### src/rtl/stream_prefetcher.sv
// rtl/stream_prefetcher.sv - next-line stream prefetcher with line-fill FIFO toward the cache
// Optional feature: define PF_DEDUP_EN to skip candidates already buffered in the FIFO.
module stream_prefetcher #(
    parameter int LINE_BYTES = 32,
    parameter int DEGREE     = 2,
    parameter int BUF_DEPTH  = 4,
    parameter int WAY_W      = 1
) (
    input  logic                    clk,
    input  logic                    rst,
    input  logic                    trig_valid,
    input  logic [31:0]             trig_addr,
    input  logic [WAY_W-1:0]        trig_way,
    output logic                    busy,
    output logic                    pf_read,
    output logic [31:0]             pf_address,
    input  logic [8*LINE_BYTES-1:0] pf_rdata,
    input  logic                    pf_resp,
    output logic                    fill_valid,
    output logic [31:0]             fill_addr,
    output logic [8*LINE_BYTES-1:0] fill_data,
    output logic [WAY_W-1:0]        fill_way,
    input  logic                    fill_ack
);

    localparam int DW = 8 * LINE_BYTES;
    localparam int KW = $clog2(DEGREE + 1);
    localparam int PW = $clog2(BUF_DEPTH);
    localparam int CW = PW + 1;
    localparam logic [31:0]   LINE_MASK = ~(32'(LINE_BYTES) - 32'd1);
    localparam logic [KW-1:0] K_LAST    = KW'(DEGREE);
    localparam logic [CW-1:0] FULL_CNT  = CW'(BUF_DEPTH);

    typedef enum logic [1:0] {
        IDLE  = 2'd0,
        ISSUE = 2'd1,
        WAIT  = 2'd2,
        STALL = 2'd3
    } state_t;

    state_t            state_q, state_d;
    logic [31:0]       base_q, base_d;
    logic [WAY_W-1:0]  way_q, way_d;
    logic [KW-1:0]     k_q, k_d;
    logic              pf_read_q, pf_read_d;
    logic [31:0]       pf_address_q, pf_address_d;

    logic [31:0]       mem_addr_q [BUF_DEPTH];
    logic [31:0]       mem_addr_d [BUF_DEPTH];
    logic [DW-1:0]     mem_data_q [BUF_DEPTH];
    logic [DW-1:0]     mem_data_d [BUF_DEPTH];
    logic [WAY_W-1:0]  mem_way_q  [BUF_DEPTH];
    logic [WAY_W-1:0]  mem_way_d  [BUF_DEPTH];
    logic [PW-1:0]     wr_ptr_q, wr_ptr_d;
    logic [PW-1:0]     rd_ptr_q, rd_ptr_d;
    logic [CW-1:0]     count_q, count_d;

    logic              push;
    logic              pop;
    logic              room;
    logic              dup_hit;
    logic [31:0]       cand_addr;

    assign fill_valid = (count_q != '0);
    assign pop        = fill_valid & fill_ack;
    // An entry leaving on this edge already counts as free space.
    assign room       = (count_q != FULL_CNT) | pop;
    assign cand_addr  = base_q + 32'(k_q) * 32'(LINE_BYTES);

`ifdef PF_DEDUP_EN
    logic [BUF_DEPTH-1:0] entry_valid;

    always_comb begin
        dup_hit     = 1'b0;
        entry_valid = '0;
        for (int i = 0; i < BUF_DEPTH; i++) begin
            entry_valid[i] = CW'(PW'(PW'(i) - rd_ptr_q)) < count_q;
            if (entry_valid[i] && (mem_addr_q[i] == cand_addr)) begin
                dup_hit = 1'b1;
            end
        end
    end
`else
    assign dup_hit = 1'b0;
`endif

    always_comb begin
        state_d      = state_q;
        base_d       = base_q;
        way_d        = way_q;
        k_d          = k_q;
        pf_read_d    = pf_read_q;
        pf_address_d = pf_address_q;
        push         = 1'b0;
        case (state_q)
            IDLE: begin
                if (trig_valid) begin
                    base_d  = trig_addr & LINE_MASK;
                    way_d   = trig_way;
                    k_d     = KW'(1);
                    state_d = ISSUE;
                end
            end
            ISSUE: begin
                if (dup_hit) begin
                    if (k_q == K_LAST) begin
                        state_d = IDLE;
                    end else begin
                        k_d = k_q + 1'b1;
                    end
                end else if (room) begin
                    pf_read_d    = 1'b1;
                    pf_address_d = cand_addr;
                    state_d      = WAIT;
                end else begin
                    state_d = STALL;
                end
            end
            WAIT: begin
                if (pf_resp) begin
                    push      = 1'b1;
                    pf_read_d = 1'b0;
                    if (k_q == K_LAST) begin
                        state_d = IDLE;
                    end else begin
                        k_d     = k_q + 1'b1;
                        state_d = ISSUE;
                    end
                end
            end
            STALL: begin
                if (pop) begin
                    state_d = ISSUE;
                end
            end
            default: state_d = IDLE;
        endcase
    end

    // A push can never hit a full FIFO: ISSUE only launches a read when a slot is free.
    always_comb begin
        mem_addr_d = mem_addr_q;
        mem_data_d = mem_data_q;
        mem_way_d  = mem_way_q;
        wr_ptr_d   = wr_ptr_q;
        rd_ptr_d   = rd_ptr_q;
        count_d    = count_q;
        if (push) begin
            mem_addr_d[wr_ptr_q] = pf_address_q;
            mem_data_d[wr_ptr_q] = pf_rdata;
            mem_way_d[wr_ptr_q]  = way_q;
            wr_ptr_d             = wr_ptr_q + 1'b1;
        end
        if (pop) begin
            rd_ptr_d = rd_ptr_q + 1'b1;
        end
        case ({push, pop})
            2'b10:   count_d = count_q + 1'b1;
            2'b01:   count_d = count_q - 1'b1;
            default: count_d = count_q;
        endcase
    end

    always_ff @(posedge clk or negedge rst) begin
        if (!rst) begin
            state_q      <= IDLE;
            base_q       <= '0;
            way_q        <= '0;
            k_q          <= '0;
            pf_read_q    <= 1'b0;
            pf_address_q <= '0;
            wr_ptr_q     <= '0;
            rd_ptr_q     <= '0;
            count_q      <= '0;
            for (int i = 0; i < BUF_DEPTH; i++) begin
                mem_addr_q[i] <= '0;
                mem_data_q[i] <= '0;
                mem_way_q[i]  <= '0;
            end
        end else begin
            state_q      <= state_d;
            base_q       <= base_d;
            way_q        <= way_d;
            k_q          <= k_d;
            pf_read_q    <= pf_read_d;
            pf_address_q <= pf_address_d;
            wr_ptr_q     <= wr_ptr_d;
            rd_ptr_q     <= rd_ptr_d;
            count_q      <= count_d;
            for (int i = 0; i < BUF_DEPTH; i++) begin
                mem_addr_q[i] <= mem_addr_d[i];
                mem_data_q[i] <= mem_data_d[i];
                mem_way_q[i]  <= mem_way_d[i];
            end
        end
    end

    assign busy       = (state_q != IDLE);
    assign pf_read    = pf_read_q;
    assign pf_address = pf_address_q;
    assign fill_addr  = fill_valid ? mem_addr_q[rd_ptr_q] : '0;
    assign fill_data  = fill_valid ? mem_data_q[rd_ptr_q] : '0;
    assign fill_way   = fill_valid ? mem_way_q[rd_ptr_q]  : '0;

endmodule

### config.mk
export PLATFORM = ihp-sg13g2
export DESIGN_NAME = stream_prefetcher
export DESIGN_NICKNAME = d
export VERILOG_FILES = /design/src/rtl/stream_prefetcher.sv
export SDC_FILE = /design/constraint.sdc
export NUM_CORES = 2
export LEC_CHECK = 0
export BUFFER_PORTS_ARGS = -buffer_cell sg13g2_buf_4
export CAP_MARGIN = 20
export CORE_MARGIN = 35
export CORE_UTILIZATION = 30
export CTS_CLUSTER_SIZE = 8
export DETAILED_ROUTE_END_ITERATION = 10
export PLACE_DENSITY_LB_ADDON = 0.15
export SYNTH_ARGS = -nofsm -noshare
export SYNTH_HDL_FRONTEND = slang
export SYNTH_SLANG_ARGS = --single-unit
export TNS_END_PERCENT = 10
### constraint.sdc
create_clock -name clk -period 2.1 [get_ports clk]
set_input_delay 0.63 -clock clk [delete_from_list [all_inputs] [get_ports clk]]
set_output_delay 0.63 -clock clk [all_outputs]
set_load 0.005 [all_outputs]
==> metrics <==
Inst Count DP=4,428; CP startpoint=rd_ptr_q[0]; Gate Count Post-Synth=3,466; P_leak=~14 uW; power per standard cell area=861 mW/mm2; Startpoint Class=flip-flop; n_diodes=0; Post-CTS Hold Buffers=0; fill cell count=about 20k; area of the multi-input gates=0.0367 mm2; switching share of power=between 20% and 30%; fin crit share=103%; Yosys reg bits=1,203; crit path kind=reg2out; VDD IR max=0.0200 V; CTS tree=built; CP max stage delay=270 ps; Rows=about 150; most common cell in the netlist=dfrbpq_1; status=finished, violations left; RR Endpoint=mem_data_q[784]; DR iter-0 viols=886; Fin. Hold Viols=0; vias in the first global route=~37k; Layout area overhead=22.0%; internal power=between 80,000 and 90,000 uW; worst hold margin=310 ps; DR vias/cell=6.66; Worst path most repeated cell=buf_16; Setup Viol. Count Final=65; boundary pin count=618; number of max-fanout violations in the final report=1; dominant synthesized flop cell=dfrbpq_1; tap cell count=0; R2R Setup Slk=480 ps; CP Cell Sequence=buf_16, buf_16, buf_8, buf_16, buf_16, mux4_1, and2_1, buf_4; Die X=around 650 um; DIE AREA=0.426 mm2; worst endpoint data arrival time=1540 ps; clock share of power=~21%; DR DRC count=0; Post-DRT Antenna Nets=0; setup ws final=-69.0 ps; post-synthesis cell type count=35; non-filler cells, final=4,677; Register Area=0.0589 mm2; clk sinks=between 1k and 1.5k; Clk Latency, worst-skew pair=440 ps; gp weighted congestion=approximately 0.54; Gate power share=32.4%; top post-synthesis cells by area=dfrbpq_1, mux2_1, mux4_1, buf_16, and2_1; post-DR wirelength/cell=49.8 um; CP max-delay cell=mux4_1; grt total ovfl=0; Reg2Reg Depth=7; crit-path max FO=8; cts bufs inserted=200; Hold Crit Depth=1; CP endpoint=fill_data[40]; CTS HTree Levels=5; crit path buf inv count=6; clock buffer depth=4; switching pwr=23,400 uW; Die Height=653 um; Synth top cells by count=dfrbpq_1, mux2_1, and2_1; WL final=233,000 um; failing checks=fanout limit, setup timing; FF-to-FF Start=state_q[1]; sequential area share after synthesis=57.8%; CP Capture Type=output port; RSZ-0062 raised after global routing=yes; global-route wire length before repair=327,000 um; worst hold path class=reg2reg; Tot GR Track Use=6.88%; clock root cell=buf_16; largest net degree at the start of global routing=17; Rel. slew slack=78.5%; post-synth top area share=57.8%; core area=0.337 mm2; GR Util Metal3=12.6%; Fmax=0.461 GHz; GRT Metal4 Usage=0%; leading area contributor after synthesis=dfrbpq_1; Avg Cell Area, Syn=29.4 um2; delay-heaviest family, CP=buffers and inverters; CP Depth=8; Sequential Power Share=between 40% and 50%; yosys warns=1; Worst Skew=9.99 ps; synthesized cell area=slightly above 0.1 mm2; post-DP HPWL=182,000 um; most used routing layer in global routing=Metal2; Final nets=4,963; Reg clk slew, reported paths=30 ps; data required time of the worst path=between 1000 and 1500 ps; Worst-Margin Slew=539 ps; Slew Limit Fails=0; pre-CTS setup slack=roughly 15 ps; global-route Metal2 utilization=approximately 15%; Max Cap Violations=0; DRT Pass-1 Iters=4; Post-Route Utilization=36.9%; Initial Utilization=30.2%; fin crit period=~2200 ps; initial antenna violation count=1; layout cell share with drive strength beyond 1=27.7%; Vias=31.2k; Buffers on Ports=602
-- state kept, by name, indices dropped and copies added (netlist names), 2 cells and up --
register and count:
mem_data_q 1024, rd_ptr_q 2, state_q 2, base_q 27
k_q 2, count_q 3, mem_way_q 4, pf_address 27
mem_addr_q 108, wr_ptr_q 2
-- per-layer routing --
metal	wire length, um	share of wire, %	vias up
Metal3	116000	50	59
Metal4	386	0.17	0
Metal1	-	-	16300
Metal2	116000	50	14800
Metal5	0	0	-
-- area by class of cell --
cell class,count,area share (%)
timing repair buffer,1320,15.3
clock buffer,210,7.66
sequential,1203,47.4
inverter,5,0.0219
multi-input combinational,1929,29.5
tie,10,0.0584
-- worst min path at each step --
stage / from / end / slack (ps)
floorplan: mem_addr_q[90] / mem_addr_q[90] / 300
global placement: pf_read / pf_read / 300
detailed placement: pf_read / pf_read / 310
CTS: pf_rdata[232] / mem_data_q[1000] / 220
global route: pf_rdata[27] / mem_data_q[795] / 200
finish: pf_read / pf_read / 310
-- per-stage QoR --
step / setup TNS, ps / power, uW / instance area [um2]
3_3_place_gp: 0 / 83600 / 112000
5_1_grt: -65990 / 112000 / 124000
6_report: -1440 / 107000 / 124000
4_1_cts: -55690 / 107000 / 123000
3_5_place_dp: 0 / 83600 / 112000
2_1_floorplan: 0 / 69500 / 102000
-- layout by cell type (no fill, tap or decap), types with 3 or more instances in the layout --
master	instances
and2_1	258
nand2b_1	3
dfrbpq_2	4
buf_1	296
nand4_1	12
nand2_1	34
a21o_1	4
buf_4	634
or4_1	4
mux2_1	1166
nand3_1	19
and2_2	41
and4_1	3
buf_2	185
tielo	10
nor2_1	7
and3_1	5
mux4_1	284
buf_8	151
dfrbpq_1	1199
nor4_2	6
a21oi_1	5
inv_1	5
nor3_1	4
o21ai_1	29
xor2_1	9
buf_16	264
xnor2_1	19
nor3_2	3
-- worst register-to-register path, delay by kind of cell (launching register included) --
family,cells,stage delay [ps]
buffers and inverters,4,700
AND/OR/NAND/NOR,2,420
multiplexers,1,210
flip-flops,1,170
-- cells by family (layout without fill, tap and decap cells) --
| family | after synthesis | after routing | share of synthesized area (%) |
|---|---|---|---|
| flops | 1203 | 1203 | 57.8 |
| mux | 1450 | 1450 | 31.4 |
| compound gates | 41 | 41 | 0.395 |
| other cells | 1 | 10 | 0.00712 |
| xor+xnor | 28 | 28 | 0.399 |
| simple gates | 410 | 410 | 3.77 |
| buf+inv | 333 | 1535 | 6.20 |
-- power by group through the flow --
stage          clock network, uW  logic [uW]  registers, uW
2_1_floorplan                  0       20700          48900
3_3_place_gp                   0       32800          50700
3_5_place_dp                   0       32800          50800
4_1_cts                    22200       34700          50600
5_1_grt                    23100       37700          51400
6_report                   21900       34700          50400
-- what timing repair did --
action	in CTS	in global routing
hold endpoints to repair	0	0
setup buffers	17	25
pin swaps	63	93
endpoints found under the setup margin	285	285
resized for setup	204	113
(Power assumes the default switching activity.)
